[config.mk]
export PLATFORM = ihp-sg13g2
export DESIGN_NAME = button_event_arbiter
export DESIGN_NICKNAME = d
export VERILOG_FILES = /design/src/rtl/button_pkg.sv /design/src/rtl/rr_arbiter.sv /design/src/rtl/button_event_arbiter.sv
export SDC_FILE = /design/constraint.sdc
export NUM_CORES = 1
export LEC_CHECK = 0
export BUFFER_PORTS_ARGS = -buffer_cell sg13g2_buf_4
export CAP_MARGIN = 20
export CORE_MARGIN = 22
export CORE_UTILIZATION = 60
export DETAILED_ROUTE_END_ITERATION = 6
export GPL_TIMING_DRIVEN = 0
export PLACE_DENSITY = 0.81
export SYNTH_ARGS = -nofsm -noshare
export SYNTH_HDL_FRONTEND = slang
export SYNTH_SLANG_ARGS = --single-unit
[constraint.sdc]
create_clock -name clk -period 1.8 [get_ports clk]
set_input_delay 0.09 -clock clk [delete_from_list [all_inputs] [get_ports clk]]
set_output_delay 0.09 -clock clk [all_outputs]
set_load 0.005 [all_outputs]
[src/rtl/button_pkg.sv]
// button_pkg: shared event codes, hold-counter width, arbiter state type and type-priority helper
package button_pkg;

   localparam logic [1:0] EVT_PRESS   = 2'b01;
   localparam logic [1:0] EVT_REPEAT  = 2'b10;
   localparam logic [1:0] EVT_RELEASE = 2'b11;

   localparam int HOLD_W = 9;

   typedef enum logic {S_IDLE, S_OFFER} arb_state_t;

   // Within one button a press always goes out before a repeat, and both before a release.
   function automatic logic [1:0] evt_pick(input logic press, input logic rep);
      return press ? EVT_PRESS : rep ? EVT_REPEAT : EVT_RELEASE;
   endfunction

endpackage

[src/rtl/rr_arbiter.sv]
// rr_arbiter: combinational round-robin pick of the first requester at or after ptr
//   req     in   N            request vector
//   ptr     in   $clog2(N)    highest-priority index this round
//   gnt_idx out  $clog2(N)    index of the winner (0 when nothing requests)
//   gnt_any out  1            at least one request is set
module rr_arbiter #(
   parameter int N = 4
) (
   input  logic [N-1:0]         req,
   input  logic [$clog2(N)-1:0] ptr,
   output logic [$clog2(N)-1:0] gnt_idx,
   output logic                 gnt_any
);

   localparam int PW = $clog2(N);

   logic [N-1:0] rot;

   // Rotate so that bit 0 is the request at ptr, then the lowest set bit is the winner.
   always_comb begin
      rot     = N'({req, req} >> ptr);
      gnt_idx = '0;
      for (int k = N - 1; k >= 0; k--)
         if (rot[k]) gnt_idx = PW'((int'(ptr) + k) % N);
   end

   assign gnt_any = |req;

endmodule

[src/rtl/button_event_arbiter.sv]
// button_event_arbiter: turns debounced button levels into press/repeat/release events on one valid/ready channel
//   clk         in   1   system clock
//   rst_in      in   1   asynchronous active-low reset
//   button_lvl  in   N   debounced levels, 1 = pressed
//   evt_valid   out  1   event on offer
//   evt_ready   in   1   consumer takes the event when valid & ready at posedge
//   evt_id      out  4   index of the button behind the event
//   evt_type    out  2   01 press, 10 repeat, 11 release
//   overflow    out  1   sticky: an event was dropped
//   ovf_clr     in   1   synchronous clear of overflow (a same-cycle drop wins)
module button_event_arbiter
   import button_pkg::*;
#(
   parameter int NUM_BUTTONS   = 4,
   parameter int TICK_DIV_BITS = 15,
   parameter int REPEAT_DELAY  = 381,
   parameter int REPEAT_RATE   = 76
) (
   input  logic                   clk,
   input  logic                   rst_in,
   input  logic [NUM_BUTTONS-1:0] button_lvl,
   output logic                   evt_valid,
   input  logic                   evt_ready,
   output logic [3:0]             evt_id,
   output logic [1:0]             evt_type,
   output logic                   overflow,
   input  logic                   ovf_clr
);

   localparam int N  = NUM_BUTTONS;
   localparam int PW = $clog2(N);

   logic [TICK_DIV_BITS-1:0] presc;
   logic                     tick;
   logic                     armed;
   logic [N-1:0]             req, gnt_oh, ovf_hit;
   logic [N-1:0]             pend_press, pend_repeat, pend_release;
   logic [N-1:0]             clr_press, clr_repeat, clr_release;
   logic [PW-1:0]            ptr, gnt_idx;
   logic                     gnt_any, take, accept;
   arb_state_t               state, state_nxt;

   assign tick = &presc;

   // armed stays low for the first clock after reset so button_prev captures the
   // live levels without reporting a rise for buttons already held down.
   always_ff @(posedge clk or negedge rst_in)
      if (!rst_in) begin
         presc <= '0;
         armed <= 1'b0;
      end else begin
         presc <= presc + TICK_DIV_BITS'(1);
         armed <= 1'b1;
      end

   for (genvar g = 0; g < N; g++) begin : g_btn
      logic              prev, rise, fall, rep_hit;
      logic              p_press, p_repeat, p_release;
      logic [HOLD_W-1:0] hold_cnt;
      assign rise    = armed & button_lvl[g] & ~prev;
      assign fall    = armed & ~button_lvl[g] & prev;
      // A zero counter (button held through reset) never decrements, so it never repeats.
      assign rep_hit = tick & button_lvl[g] & ~rise & (hold_cnt == HOLD_W'(1));
      assign ovf_hit[g] = (rise & p_press & ~clr_press[g]) | (fall & p_release & ~clr_release[g]);
      assign pend_press[g]   = p_press;
      assign pend_repeat[g]  = p_repeat;
      assign pend_release[g] = p_release;
      always_ff @(posedge clk or negedge rst_in)
         if (!rst_in) begin
            prev      <= 1'b0;
            p_press   <= 1'b0;
            p_repeat  <= 1'b0;
            p_release <= 1'b0;
            hold_cnt  <= '0;
         end else begin
            prev      <= button_lvl[g];
            p_press   <= (p_press & ~clr_press[g]) | rise;
            p_repeat  <= ~fall & ((p_repeat & ~clr_repeat[g]) | rep_hit);
            p_release <= (p_release & ~clr_release[g]) | fall;
            if (rise)
               hold_cnt <= HOLD_W'(REPEAT_DELAY);
            else if (fall)
               hold_cnt <= '0;
            else if (tick && button_lvl[g] && hold_cnt != '0)
               hold_cnt <= rep_hit ? HOLD_W'(REPEAT_RATE) : hold_cnt - HOLD_W'(1);
         end
   end

   assign req = pend_press | pend_repeat | pend_release;

   rr_arbiter #(.N(N)) u_rr (
      .req     (req),
      .ptr     (ptr),
      .gnt_idx (gnt_idx),
      .gnt_any (gnt_any)
   );

   always_ff @(posedge clk or negedge rst_in)
      if (!rst_in) state <= S_IDLE;
      else         state <= state_nxt;

   always_comb begin
      take      = 1'b0;
      accept    = 1'b0;
      state_nxt = state;
      if (state == S_IDLE) begin
         take      = gnt_any;
         state_nxt = gnt_any ? S_OFFER : S_IDLE;
      end else begin
         accept    = evt_ready;
         state_nxt = evt_ready ? S_IDLE : S_OFFER;
      end
   end

   // Only the highest-priority pending type of the winning button is consumed.
   assign gnt_oh      = take ? N'(1) << gnt_idx : '0;
   assign clr_press   = gnt_oh & pend_press;
   assign clr_repeat  = gnt_oh & ~pend_press & pend_repeat;
   assign clr_release = gnt_oh & ~pend_press & ~pend_repeat & pend_release;

   assign evt_valid = (state == S_OFFER);

   always_ff @(posedge clk or negedge rst_in)
      if (!rst_in) begin
         evt_id   <= '0;
         evt_type <= '0;
         ptr      <= '0;
         overflow <= 1'b0;
      end else begin
         if (take) begin
            evt_id   <= 4'(gnt_idx);
            evt_type <= evt_pick(pend_press[gnt_idx], pend_repeat[gnt_idx]);
         end
         if (accept)
            ptr <= (evt_id == 4'(N - 1)) ? '0 : PW'(evt_id + 4'd1);
         overflow <= (|ovf_hit) | (overflow & ~ovf_clr);
      end

endmodule

[ihp-sg13g2_excerpts/config.mk]
# Some lines of ihp-sg13g2/config.mk
# A value set with ?= is a default, which the design's own settings replace.
export DONT_USE_CELLS += \
sg13g2_lgcp_1 \
sg13g2_sighold \
sg13g2_slgcp_1 \
sg13g2_dfrbp_2
export IO_PLACER_V ?= Metal2
export IO_PLACER_H ?= Metal3
export CORE_MARGIN ?= 17.5
export PLACE_DENSITY ?= 0.65
export MIN_ROUTING_LAYER    ?= Metal2
export MAX_ROUTING_LAYER    ?= Metal5
[ihp-sg13g2_excerpts/tech.lef]
# Some lines of ihp-sg13g2/lef/sg13g2_tech.lef
LAYER Metal2
  TYPE ROUTING ;
  DIRECTION VERTICAL ;
  PITCH 0.48 ;
  WIDTH 0.20 ;
END Metal2
LAYER Metal3
  TYPE ROUTING ;
  DIRECTION HORIZONTAL ;
  PITCH 0.42 ;
  WIDTH 0.20 ;
END Metal3
LAYER Metal4
  TYPE ROUTING ;
  DIRECTION VERTICAL ;
  PITCH 0.48 ;
  WIDTH 0.20 ;
END Metal4
LAYER Metal5
  TYPE ROUTING ;
  DIRECTION HORIZONTAL ;
  PITCH 0.42 ;
  WIDTH 0.20 ;
END Metal5
# Some lines of ihp-sg13g2/lef/sg13g2_stdcell.lef
SITE CoreSite
  CLASS CORE ;
  SIZE 0.48 BY 3.78 ;
END CoreSite
[ihp-sg13g2_excerpts/setRC.tcl]
# Some lines of ihp-sg13g2/setRC.tcl
# Resistance in kohm and capacitance in pF, per um of wire. Final timing uses extracted values instead.
set_layer_rc -layer Metal2 -resistance 2.53519E-03 -capacitance 1.69121E-04
set_layer_rc -layer Metal3 -resistance 1.54329E-03 -capacitance 1.82832E-04
set_layer_rc -layer Metal4 -resistance 6.31424E-04 -capacitance 1.66454E-04
set_layer_rc -layer Metal5 -resistance 6.84051E-04 -capacitance 8.57431E-05
set_wire_rc -signal -resistance 2.07259E-03 -capacitance 1.73072E-04
set_wire_rc -clock -resistance 2.48603E-03 -capacitance 1.44812E-04
[ihp-sg13g2_excerpts/cells.lib]
/* An excerpt, not the whole library; the values are those that the flow read. It holds, for a
   selection of cell families, the type with the most instances after synthesis of run 1. Some cells
   of the worst setup path after synthesis of run 1 are included. Some of that path's arcs have
   their delay table, with only the index points near the path's slews and loads. Of an arc's
   conditions, only those that set its delay on the path are kept. Further tables are examples, with
   their first few index points only. Everything else is left out. */
/* ihp-sg13g2/lib/sg13g2_stdcell_typ_1p20V_25C.lib */
library (sg13g2_stdcell_typ_1p20V_25C) {
  delay_model : table_lookup;
  capacitive_load_unit (1,pf);
  leakage_power_unit : "1pW";
  time_unit : "1ns";
  voltage_unit : "1V";
  nom_temperature : 25;
  nom_voltage : 1.2;
  operating_conditions (sg13g2_stdcell_typ_1p20V_25C) {
    process : 1;
    temperature : 25;
    voltage : 1.2;
  }
  lu_table_template (TIMING_DELAY_7x7ds1) {
    variable_1 : input_net_transition;
    variable_2 : total_output_net_capacitance;
  }
  power_lut_template (passive_POWER_7x1ds1) {
    variable_1 : input_transition_time;
  }
  cell (sg13g2_buf_4) {
    area : 14.5152;
    pin (X) {
      direction : "output";
      function : "A";
      max_capacitance : 1.2;
      timing () {
        related_pin : "A";
        timing_sense : positive_unate;
        timing_type : combinational;
        cell_rise (TIMING_DELAY_7x7ds1) {
          index_1 ("0.0186, 0.0966, 0.174");
          index_2 ("0.001, 0.0936");
          values ( \
            "0.0708627, 0.146472", \
            "0.112562, 0.189354", \
            "0.142069, 0.221334" \
          );
        }
      }
    }
    pin (A) {
      direction : "input";
      capacitance : 0.00370215;
    }
  }
  cell (sg13g2_dfrbpq_1) {
    area : 48.9888;
    cell_leakage_power : 510.516;
    pin (Q) {
      direction : "output";
      function : "IQ";
      max_capacitance : 0.3;
      timing () {
        related_pin : "CLK";
        timing_sense : non_unate;
        timing_type : rising_edge;
        cell_rise (TIMING_DELAY_7x7ds1) {
          index_1 ("0.0186, 0.0966");
          index_2 ("0.001, 0.0234");
          values ( \
            "0.156312, 0.221556", \
            "0.193883, 0.259702" \
          );
        }
      }
    }
    pin (CLK) {
      direction : "input";
      capacitance : 0.00276968;
      internal_power () {
        rise_power (passive_POWER_7x1ds1) {
          index_1 ("0.0186, 0.0966, 0.174");
          values ( \
            "0.0110468, 0.0106605, 0.0106869" \
          );
        }
      }
    }
    pin (D) {
      direction : "input";
      capacitance : 0.00141962;
    }
    pin (RESET_B) {
      direction : "input";
      capacitance : 0.00508666;
    }
    ff (IQ,IQN) {
      clear : "RESET_B'";
      clocked_on : "CLK";
      next_state : "D";
    }
  }
  cell (sg13g2_mux2_1) {
    area : 18.144;
    pin (X) {
      direction : "output";
      function : "(!S*A0)+(S*A1)";
      max_capacitance : 0.3;
      timing () {
        related_pin : "S";
        timing_sense : negative_unate;
        timing_type : combinational;
        when : "(A0 * !A1)";
        cell_fall (TIMING_DELAY_7x7ds1) {
          index_1 ("0.0186, 0.0966, 0.174");
          index_2 ("0.001, 0.0234");
          values ( \
            "0.138607, 0.204684", \
            "0.171992, 0.237997", \
            "0.193266, 0.259153" \
          );
        }
      }
    }
    pin (A0) {
      direction : "input";
      capacitance : 0.00278055;
    }
    pin (A1) {
      direction : "input";
      capacitance : 0.00288461;
    }
    pin (S) {
      direction : "input";
      capacitance : 0.00505031;
    }
  }
  cell (sg13g2_nand2_1) {
    area : 7.2576;
    cell_leakage_power : 81.2456;
    pin (Y) {
      direction : "output";
      function : "!(A*B)";
      max_capacitance : 0.3;
      timing () {
        related_pin : "B";
        timing_sense : negative_unate;
        timing_type : combinational;
        cell_rise (TIMING_DELAY_7x7ds1) {
          index_1 ("0.0186, 0.0966, 0.174");
          index_2 ("0.001, 0.0234");
          values ( \
            "0.0264791, 0.090237", \
            "0.0522366, 0.133473", \
            "0.0659379, 0.1681" \
          );
        }
      }
    }
    pin (A) {
      direction : "input";
      capacitance : 0.00288593;
    }
    pin (B) {
      direction : "input";
      capacitance : 0.00297812;
    }
  }
  cell (sg13g2_o21ai_1) {
    area : 9.072;
    cell_leakage_power : 126.64;
    pin (Y) {
      direction : "output";
      function : "!((A1+A2)*B1)";
      max_capacitance : 0.3;
    }
    pin (A1) {
      direction : "input";
      capacitance : 0.00337155;
    }
    pin (A2) {
      direction : "input";
      capacitance : 0.0033406;
    }
    pin (B1) {
      direction : "input";
      capacitance : 0.00320963;
    }
  }
}
Cells and area after synthesis of run 1, for the excerpt's cell types
{"lib_cell": "dfrbpq_1", "count": 76, "area_um2": 3723.1}
{"lib_cell": "o21ai_1", "count": 50, "area_um2": 453.6}
{"lib_cell": "nand2_1", "count": 47, "area_um2": 341.1}
{"lib_cell": "mux2_1", "count": 1, "area_um2": 18.1}
{"lib_cell": "buf_4", "count": 1, "area_um2": 14.5}
{"lib_cell": "types not in the excerpt (31)", "count": 282, "area_um2": 2753.9}
{"lib_cell": "all cells", "count": 457, "area_um2": 7304.4}

Worst setup path after synthesis of run 1, arc by arc
OpenSTA, ideal clock, no wires.
{"block": "synth_path_start", "kind": "reg-to-reg", "launch_clk_at_ns": 0.0000}
{"lib_cell": "dfrbpq_1", "pins": "CLK to Q", "edges": "rise to rise", "input_slew_ns": 0.0000, "load_pF": 0.0175, "cell_delay_ns": 0.1952}
{"lib_cell": "nand4_1", "pins": "A to Y", "edges": "rise to fall", "input_slew_ns": 0.0804, "load_pF": 0.0140, "cell_delay_ns": 0.1848}
{"lib_cell": "nor4_2", "pins": "A to Y", "edges": "fall to rise", "input_slew_ns": 0.1899, "load_pF": 0.0292, "cell_delay_ns": 0.3280}
{"lib_cell": "and2_1", "pins": "B to X", "edges": "rise to rise", "input_slew_ns": 0.3048, "load_pF": 0.0039, "cell_delay_ns": 0.1578}
{"lib_cell": "buf_4", "pins": "A to X", "edges": "rise to rise", "input_slew_ns": 0.0373, "load_pF": 0.0181, "cell_delay_ns": 0.0948}
{"lib_cell": "nand3_1", "pins": "A to Y", "edges": "rise to fall", "input_slew_ns": 0.0361, "load_pF": 0.0114, "cell_delay_ns": 0.1142}
{"lib_cell": "nor3_2", "pins": "C to Y", "edges": "fall to rise", "input_slew_ns": 0.1300, "load_pF": 0.0077, "cell_delay_ns": 0.1077}
{"lib_cell": "mux2_1", "pins": "S to X", "edges": "rise to fall", "input_slew_ns": 0.1000, "load_pF": 0.0029, "cell_delay_ns": 0.1784}
{"lib_cell": "nand2_1", "pins": "B to Y", "edges": "fall to rise", "input_slew_ns": 0.0352, "load_pF": 0.0014, "cell_delay_ns": 0.0332}
{"block": "synth_capture", "t_arrival_ns": 1.3941, "required_time_ns": 1.6832, "path_slack_ns": 0.2891}

==> flow_summary.ini, run 1 <==
[final_layout]
finish.instance_area_um2 = 8200
area.growth.synth_to_final_pct = 12.2
num_antenna_cells = 0
final_cells = 521
fraction_of_final_layout_cells_sized_beyond_drive_strength_1 = 0.0825
layout.cells.most_common = sg13g2_dfrbpq_1
n_fill_cell = 569
layout.nets = 527
final_cell_mix = sg13g2_dfrbpq_1 (76), sg13g2_o21ai_1 (50), sg13g2_nand2_1 (47), sg13g2_buf_1 (42)
final_design_utilization = 0.680

[sta]
final.min_clock_period_ps = 1690
max_freq_mhz = 592
relSlewSlack = 0.811
finalSetupViolCount = 0
fin_crit_sh = 0.938
final.setup.worst_slack_ps = 112
maximum_clock_skew_at_final_layout_ps = 6.62
slew_violations = 0
final_report_hold_violation_count = 0
worst_hold_slack_ps = 118
timing_worst_slew_pin_value_ps = 475
pins_over_their_fanout_limit = 1

[setup_path]
reg2reg_slack_ps = 110
critical_path.top_delay_family = simple AND/OR/NAND/NOR gates
timing.reg2reg.worst_path_depth = 10
crit_path_end_kind = register
crit_path_start_kind = register
crit-reg2reg-launch = g_btn[0].p_press$_DFF_PN0_
worst_path_cell_chain = or3_1 -> a221oi_1 -> o21ai_1 -> buf_2 -> buf_2 -> or3_1 -> buf_1 -> nand3_1 -> nand4_1 -> or4_1
crit_path_dat_ps = 1900
worst_ep_required_time_ps = 2010
crit_slowest_cell = sg13g2_dfrbpq_1
setup.worst_path.class = register to register
timing.critical_path.slowest_cell_delay_ps = 240
critPathBufInv = 3
crit-reg2reg-capture = overflow$_DFF_PN0_
cp_max_fo = 8

[floorplanning]
io-pin-count = 16
core_outline_area_um2 = 12000
dieArea_um2 = 23800
num_rows = 29
initial_core_util = 0.606
die-width_um = 154
die_height_um = 154
tapCellCount = 0

[routing]
route.metal4.wl_um = 481
detail_route.iter0.violations = 267
vias = 3531
drc_errors = 0
drt_pre_antenna_iters = 7
route.final.wire_length_um = 12000
metal3RoutedLength_um = 5150
vias_per_cell = 6.78
detail_route.wirelength.metal2_um = 6410
antenna_left = 0
post_drt_wl_per_cell_um = 23.1

[logic_synthesis]
syn-cell-area_um2 = 7300
synth_sequential_area_ratio = 0.510
cell_types_with_the_largest_area_share_after_synthesis = sg13g2_dfrbpq_1 (51%), sg13g2_o21ai_1 (6.2%), sg13g2_nand2_1 (4.7%)
post_synthesis_sequential_element_count = 76
yosysTopAreaCell = sg13g2_dfrbpq_1
synth.mux.area_fraction = 0.00248
synthDominantCellAreaShare = 0.510
synthDistinctLibCells = 36
compound_gate_portion_of_the_synthesized_area = 0.146
ys.warnings.count = 1
combinational_family_with_the_most_area_after_synthesis = simple AND/OR/NAND/NOR gates
synthXorXnorAreaFrac = 0.0378
synth_cells = 457
synth_flop_cell = sg13g2_dfrbpq_1
synth_simple_gate_area_frac = 0.260
syn_area_per_cell_um2 = 16.0

[place]
number_of_cells_after_detailed_placement = 492
place.detailed.hpwl_um = 9020
place.port_buffers = 13
detailedPlace.worstSlack_ps = -0.829
placed_cell_area_um2 = 7650
finalWeightedCongestion = 0.497

[clocking]
tritoncts_num_sinks = 76
clock_tree.buffer_depth = 2
cts_root_buf = sg13g2_buf_4
cts.htree.levels = 4
clock_slew_at_reported_path_ffs_ps = 30
cts_tree = done
clock_latency_ps = 340
cts_made_buffers = 17

[global_route]
antenna_found_initial = 0
gr_usage_total = 0.0708
grt_pass1_wl_um = 19700
first_global_vias = 3310
grt_max_degree = 17
globalRoute.totalOverflow = 0

[job]
timing.max_cap.violations = 0

[worst_hold_path]
hold_path_depth = 5
hp-class = primary input to register
hold_end = overflow$_DFF_PN0_
hold_path_startpoint = ovf_clr

[power]
p_per_area_nw_per_um2 = 557
vdd_drop_max_mv = 24.1
power.leakage_uw = 0.290

[outcome]
outcome = finished with violations
violations = fanout limit
area by class of cell:
type | instances | area (um2) | share of cell area
Timing Repair Buffer | 43 | 477 | 0.0582
Sequential cell | 76 | 3720 | 0.454
Buffer | 24 | 187 | 0.0228
Multi-Input combinational cell | 333 | 3260 | 0.398
Inverter | 21 | 114 | 0.0139
Clock buffer | 17 | 392 | 0.0478
Clock inverter | 4 | 21.8 | 0.00266
Tie cell | 3 | 21.8 | 0.00266
synth_stat cells (all sizes together) (5+ instances only):
cell type and count:
dfrbpq 76, o21ai 50, nand2 48, a21oi 31, nor2 31, nand3 30, buf 25, inv 21
nor3 20, xnor2 15, nand4 13, a21o 11, or2 11, a22oi 9, and2 9, or3 8
nand3b 7, nor2b 7, a221oi 6, and4 6, nand2b 6, nor4 5
flip-flops by register name, indices dropped and copies added, names as in the netlist:
signal,count
g_btn.hold_cnt,36
presc,15
g_btn.p_press,4
g_btn.p_release,4
g_btn.p_repeat,4
g_btn.prev,4
evt_id,2
evt_type,2
ptr,2
armed,1
evt_valid,1
overflow,1
tightest hold or removal path, cell delays in order:
cell and delay [ps]:
sg13g2_buf_4 60, sg13g2_inv_1 30, sg13g2_a21oi_1 70, sg13g2_nand4_1 50, sg13g2_or4_1 90
kinds of logic after synthesis:
logic type | after synthesis
buf+inv | 46
xor+xnor | 19
mux | 1
other cells | 2
flops | 76
compound gates | 107
simple gates | 206
layer usage:
metal   vias up  part of all wire  track usage
Metal1     1788                 -            -
Metal5        -                 0            0
Metal2     1626              0.53        0.190
Metal4        0             0.040      0.00156
Metal3      117              0.43        0.103
timing repair:
item / 4_1_cts / 5_1_grt
hold buffers: 5 / 0
resized for setup: 1 / 3
setup endpoints to repair: 1 / 3
hold endpoints to repair: 6 / 0
setup buffers: 0 / 4
pin swaps: 0 / 3
how the worst max path moves through the flow:
| stage | start | to | cells past startpoint |
|---|---|---|---|
| after detailed placement | presc[0]$_DFF_PN0_ | g_btn[1].hold_cnt[2]$_DFFE_PN0P_ | 10 |
| after floorplan | presc[0]$_DFF_PN0_ | g_btn[0].hold_cnt[5]$_DFFE_PN0P_ | 8 |
| final | g_btn[0].p_press$_DFF_PN0_ | overflow$_DFF_PN0_ | 10 |
| after global placement | presc[0]$_DFF_PN0_ | g_btn[0].hold_cnt[5]$_DFFE_PN0P_ | 8 |
| after CTS | presc[0]$_DFF_PN0_ | g_btn[1].hold_cnt[2]$_DFFE_PN0P_ | 10 |
| after global routing | presc[4]$_DFF_PN0_ | g_btn[1].hold_cnt[2]$_DFFE_PN0P_ | 10 |
metrics by stage:
stage	total power (uW)	setup TNS, ps
5_1_grt	4750	-68.8
6_report	4570	0
3_3_place_gp	3400	-18.2
4_1_cts	4570	0
2_1_floorplan	3190	0
3_5_place_dp	3450	-0.829
power breakdown:
| group | total (uW) | switching (uW) | internal [uW] |
|---|---|---|---|
| Clock | 1110 | 439 | 676 |
| Combinational | 749 | 411 | 337 |
| Sequential | 2700 | 134 | 2570 |
| Total | 4570 | 984 | 3580 |
No activity file was read; power rests on OpenSTA's default activity.
==> inputs of run 2 (changes only) <==
SETUP_SLACK_MARGIN = 0.5   (was unset)
TNS_END_PERCENT = 1   (was unset)
==> run 2 against run 1 <==
Against the previous run:
- the flow still finishes with violations (fanout limit)
- clock power about the same
- routed wire length up 3.7%
- final area up 3.8%
- power up 2.7%
- register-to-register slack better by 40 ps
- final cell count up 4.8%
- sequential power about the same
- utilization up 2.6 points
- clock-buffer cell count unchanged
- sequential share of layout area down 1.6 points
- critical path type unchanged
- critical endpoint is now g_btn[0].hold_cnt[5]$_DFFE_PN0P_
==> flow_summary.ini, run 2 (same netlist as run 1, synthesis figures left out) <==
[sta]
final.setup.worst_slack_ps = 154
unrepaired_setup_endpoints_after_global_routing = yes
finalSetupViolCount = 0
final_report_hold_violation_count = 0
max_freq_mhz = 607
timing_worst_slew_pin_value_ps = 411
fin_crit_sh = 0.915
maximum_clock_skew_at_final_layout_ps = 3.59
relSlewSlack = 0.836
slew_violations = 0
setup_total_negative_slack_ps = 0
final.min_clock_period_ps = 1650
pins_over_their_fanout_limit = 1

[setup_path]
worst_ep_required_time_ps = 2010
cp_max_fo = 6
setup.worst_path.class = register to register
crit_path_end_kind = register
crit_path_start_kind = register
crit_path_dat_ps = 1860

[final_layout]
final_design_utilization = 0.706
final_cell_mix = sg13g2_dfrbpq_1 (71), sg13g2_buf_1 (58), sg13g2_o21ai_1 (50), sg13g2_nand2_1 (45)
fraction_of_final_layout_cells_sized_beyond_drive_strength_1 = 0.121
num_antenna_cells = 0
regMostFlops = g_btn.hold_cnt
top_regs = g_btn.hold_cnt: 36 flops, presc: 15 flops
area.growth.synth_to_final_pct = 16.4
final_cells = 546
largest_register_ff_count = 36
layout.nets = 552
layout.cells.most_common = sg13g2_dfrbpq_1

[place]
place.detailed.hpwl_um = 8830
place.port_buffers = 13
finalWeightedCongestion = 0.492
number_of_cells_after_detailed_placement = 492
detailedPlace.worstSlack_ps = 17.5

[clocking]
tritoncts_num_sinks = 76
cts_made_buffers = 17
cts.htree.levels = 4
clock_latency_ps = 330
cts_root_buf = sg13g2_buf_4
clock_slew_at_reported_path_ffs_ps = 30
cts_tree = done
clock_tree.buffer_depth = 2

[outcome]
outcome = finished with violations
violations = fanout limit

[global_route]
antenna_found_initial = 0
grt_max_degree = 17
globalRoute.totalOverflow = 0
first_global_vias = 3518
gr_usage_total = 0.0750
grt_pass1_wl_um = 20800

[routing]
route.final.wire_length_um = 12500
post_drt_wl_per_cell_um = 22.9
drt_pre_antenna_iters = 4
antenna_left = 0
detail_route.iter0.violations = 273
vias = 3610
vias_per_cell = 6.61
drc_errors = 0

[floorplanning]
io-pin-count = 16
initial_core_util = 0.606
tapCellCount = 0
die_height_um = 154
die-width_um = 154
core_outline_area_um2 = 12000
dieArea_um2 = 23800
num_rows = 29

[power]
power.leakage_uw = 0.278
p_per_area_nw_per_um2 = 551
vdd_drop_max_mv = 5.96

[worst_hold_path]
hp-class = primary input to register

[job]
timing.max_cap.violations = 0
[run 2: cell count changes in the layout (fill, tap and decap cells not counted), moves of 2 or more]
cell             before  now
sg13g2_buf_1         42   58
sg13g2_dfrbpq_2       0    5
sg13g2_nand2_2        1    3
sg13g2_nor3_2         1    3
sg13g2_buf_2          4    9
sg13g2_dfrbpq_1      76   71
sg13g2_buf_8         17   21
sg13g2_nor2_2         1    3
sg13g2_nor2_1        30   28
sg13g2_nor3_1        19   17
sg13g2_nand2_1       47   45
[run 2: final timing paths]
path | cells past startpoint | to | slack [ps] | start
worst max-delay path | 11 | g_btn[0].hold_cnt[5]$_DFFE_PN0P_ | 150 | presc[3]$_DFF_PN0_
worst min-delay path | 4 | g_btn[1].hold_cnt[3]$_DFFE_PN0P_ | 70 | button_lvl[1]
worst max register to register | 11 | g_btn[0].hold_cnt[5]$_DFFE_PN0P_ | 150 | presc[3]$_DFF_PN0_
worst min register to register | 1 | presc[7]$_DFF_PN0_ | 290 | presc[7]$_DFF_PN0_
max in group asynchronous | 4 | g_btn[0].hold_cnt[3]$_DFFE_PN0P_ | 1150 | rst_in
min in group asynchronous | 3 | presc[7]$_DFF_PN0_ | 240 | rst_in
[run 2: stage by stage]
step	hold slack (ps)	instance area, um2	power (uW)
global route	60.3	8510	4880
CTS	55.9	8460	4690
global placement	185	7500	3400
finish	70.8	8510	4690
floorplan	122	7310	3190
detailed placement	185	7650	3450
[run 2: report_power, final]
group,internal (uW),switching [uW],total (uW)
sequential,2570,127,2700
clock,675,427,1100
combinational,427,462,889
[run 2: layout make-up]
cell class                      count  area, um2
Fill cell                         548       3540
Sequential cell                    76       3730
Inverter                           21        116
Clock inverter                      4       21.8
Buffer                             25        241
Multi-Input combinational cell    333       3300
Timing Repair Buffer               67        679
Clock buffer                       17        392
Tie cell                            3       21.8
[run 2: what timing repair did]
item | CTS | global route
setup buffers | 24 | 4
endpoints found under the hold margin | 6 | 0
endpoints found under the setup margin | 50 | 52
resized for setup | 27 | 8
hold buffers | 5 | 0
pin swaps | 15 | 7
[run 2: layer usage]
metal / GRT usage / wire (um) / vias up
Metal5: 0 / 10 / -
Metal4: 0 / 595 / 2
Metal3: 0.107 / 5030 / 125
Metal2: 0.205 / 6860 / 1638
Metal1: - / - / 1845
[run 2: critical path, cell delays in order, from the launching register on]
cell and delay, ps:
sg13g2_dfrbpq_2 190, sg13g2_nand4_1 180, sg13g2_nor4_2 190, sg13g2_buf_1 110
sg13g2_buf_4 100, sg13g2_buf_8 80, sg13g2_and2_1 100, sg13g2_buf_8 80
sg13g2_nand3_1 130, sg13g2_nor3_2 140, sg13g2_mux2_1 180, sg13g2_nand2_1 40
==> inputs of run 3 (changes only) <==
GPL_TIMING_DRIVEN = unset   (was 0)
==> run 3 against run 2 <==
Against the previous run:
- the run still ends with fanout limit unresolved
- critical path depth increased by 2
- final cell count down 1.3%
- maximum frequency increased by 9.7%
- utilization decreased by 1.1 points
- register-to-register slack improved by 150 ps
- largest power group unchanged
- sequential cell count is the same
- via count about the same
- global-route usage decreased by 0.13 points
- die area did not move
- non-clock buffer count down 7
- first-iteration DRC count fell by 26%
==> flow_summary.ini, run 3 (same netlist as run 1, synthesis figures left out) <==
[final_layout]
layout.nets = 545
largest_register_ff_count = 36
final_cells = 539
regMostFlops = g_btn.hold_cnt
n_fill_cell = 532
area.growth.synth_to_final_pct = 14.7
fraction_of_final_layout_cells_sized_beyond_drive_strength_1 = 0.121
num_antenna_cells = 0
layout.cells.most_common = sg13g2_dfrbpq_1
top_regs = g_btn.hold_cnt: 36 flops, presc: 15 flops
finish.instance_area_um2 = 8380
final_cell_mix = sg13g2_dfrbpq_1 (62), sg13g2_buf_1 (58), sg13g2_o21ai_1 (50), sg13g2_nand2_1 (47)

[power]
vdd_drop_max_mv = 8.49
power_uw = 4770
power.leakage_uw = 0.287
p_per_area_nw_per_um2 = 569

[routing]
vias_per_cell = 6.70
metal3RoutedLength_um = 5200
route.metal4.wl_um = 783
vias = 3612
detail_route.wirelength.metal2_um = 6720
detail_route.iter0.violations = 201
drc_errors = 0
route.final.wire_length_um = 12700
drt_pre_antenna_iters = 4
post_drt_wl_per_cell_um = 23.6
antenna_left = 0

[setup_path]
worst_path_cell_chain = or3_1 -> a22oi_1 -> buf_1 -> buf_1 -> buf_1 -> buf_1 -> buf_2 -> buf_1 -> and2_1 -> a221oi_1 -> a21oi_1 -> nor2_1 -> a22oi_1
crit_path_dat_ps = 1710
setup.worst_path.class = register to register
worst_ep_required_time_ps = 2000
cp_max_fo = 4
critPathBufInv = 6
crit_path_end_kind = register
crit_path_start_kind = register
critical_path.top_delay_family = buffers and inverters
critical_path.most_common_cell = sg13g2_buf_1
timing.critical_path.slowest_cell_delay_ps = 200
crit_slowest_cell = sg13g2_dfrbpq_2

[worst_hold_path]
hp-class = primary input to register

[sta]
finalSetupViolCount = 0
final_report_hold_violation_count = 0
max_freq_mhz = 666
maximum_clock_skew_at_final_layout_ps = 4.55
relSlewSlack = 0.837
setup_total_negative_slack_ps = 0
slew_violations = 0
final.min_clock_period_ps = 1500
final.setup.worst_slack_ps = 299
fin_crit_sh = 0.834
pins_over_their_fanout_limit = 1
unrepaired_setup_endpoints_after_global_routing = yes
timing_worst_slew_pin_value_ps = 410

[floorplanning]
die-width_um = 154
tapCellCount = 0
die_height_um = 154
core_outline_area_um2 = 12000
num_rows = 29
io-pin-count = 16
dieArea_um2 = 23800
initial_core_util = 0.606

[global_route]
gr_usage_total = 0.0737
first_global_vias = 3483
grt_max_degree = 17
antenna_found_initial = 0
globalRoute.totalOverflow = 0
grt_pass1_wl_um = 20300

[clocking]
clock_latency_ps = 330
clock_tree.buffer_depth = 2
clock_slew_at_reported_path_ffs_ps = 30
cts_tree = done
cts_made_buffers = 17
cts_root_buf = sg13g2_buf_4
tritoncts_num_sinks = 76
cts.htree.levels = 4

[outcome]
violations = fanout limit
outcome = finished with violations

[place]
detailedPlace.worstSlack_ps = 136
number_of_cells_after_detailed_placement = 472
place.detailed.hpwl_um = 8560
place.port_buffers = 13
finalWeightedCongestion = 0.494
placed_cell_area_um2 = 7500

[job]
timing.max_cap.violations = 0
-- run 3: cell types whose count changed in the layout (fill, tap and decap cells not counted), sizes merged --
cell,before,now
buf,104,96
dlygate4sd3,5,6
-- run 3: path summary, 6_finish.rpt --
check                                            startpoint                               end  slack [ps]  depth (start not counted)
worst min-delay path                                ovf_clr                overflow$_DFF_PN0_         100                          5
max in group asynchronous                            rst_in  g_btn[0].hold_cnt[2]$_DFFE_PN0P_         880                          5
min in group asynchronous                            rst_in  g_btn[1].hold_cnt[2]$_DFFE_PN0P_         330                          2
worst max register to register  g_btn[0].p_repeat$_DFF_PN0_           evt_type[0]$_DFFE_PN0P_         300                         13
worst max-delay path            g_btn[0].p_repeat$_DFF_PN0_           evt_type[0]$_DFFE_PN0P_         300                         13
worst min register to register           presc[0]$_DFF_PN0_                presc[0]$_DFF_PN0_         280                          1
-- run 3: area by class of cell --
type	count	area (um2)	area share
inverters	21	116	0.0139
clock inverters	4	21.8	0.00260
flip-flops and latches	76	3750	0.447
repair buffers	85	786	0.0938
multi-input cells	333	3290	0.393
tie cells	3	21.8	0.00260
clock buffers	17	392	0.0468
-- run 3: metrics by stage --
stage	utilization	hold WS [ps]
after floorplan	-	122
after global placement	0.622	200
after detailed placement	0.622	201
after CTS	0.686	69.3
after global routing	0.695	99.1
final	0.695	95.8
-- run 3: repair_timing --
item                                    CTS  global route
endpoints found under the setup margin   46            54
pin swaps                                18            16
endpoints found under the hold margin    11             0
hold buffers                              6             0
setup buffers                            27            13
gates resized for setup                  19             9
cloned                                    0             0
-- run 3: layer usage --
layer,global-route usage,share of wire,vias up
Metal1,-,-,1824
Metal2,0.195,0.53,1635
Metal3,0.106,0.41,151
Metal4,0.00603,0.062,2
Metal5,0,0,-
-- run 3: tightest hold or removal path, delay by kind of cell --
kind	cells	cell delay (ps)
AOI/OAI and AO/OA	1	60
buffers and inverters	2	100
and+or+nand+nor	2	120
-- run 3: power breakdown --
| group | total (uW) | switching (uW) | internal, uW |
|---|---|---|---|
| clock | 1120 | 440 | 676 |
| sequential | 2760 | 171 | 2580 |
| combinational | 897 | 472 | 425 |
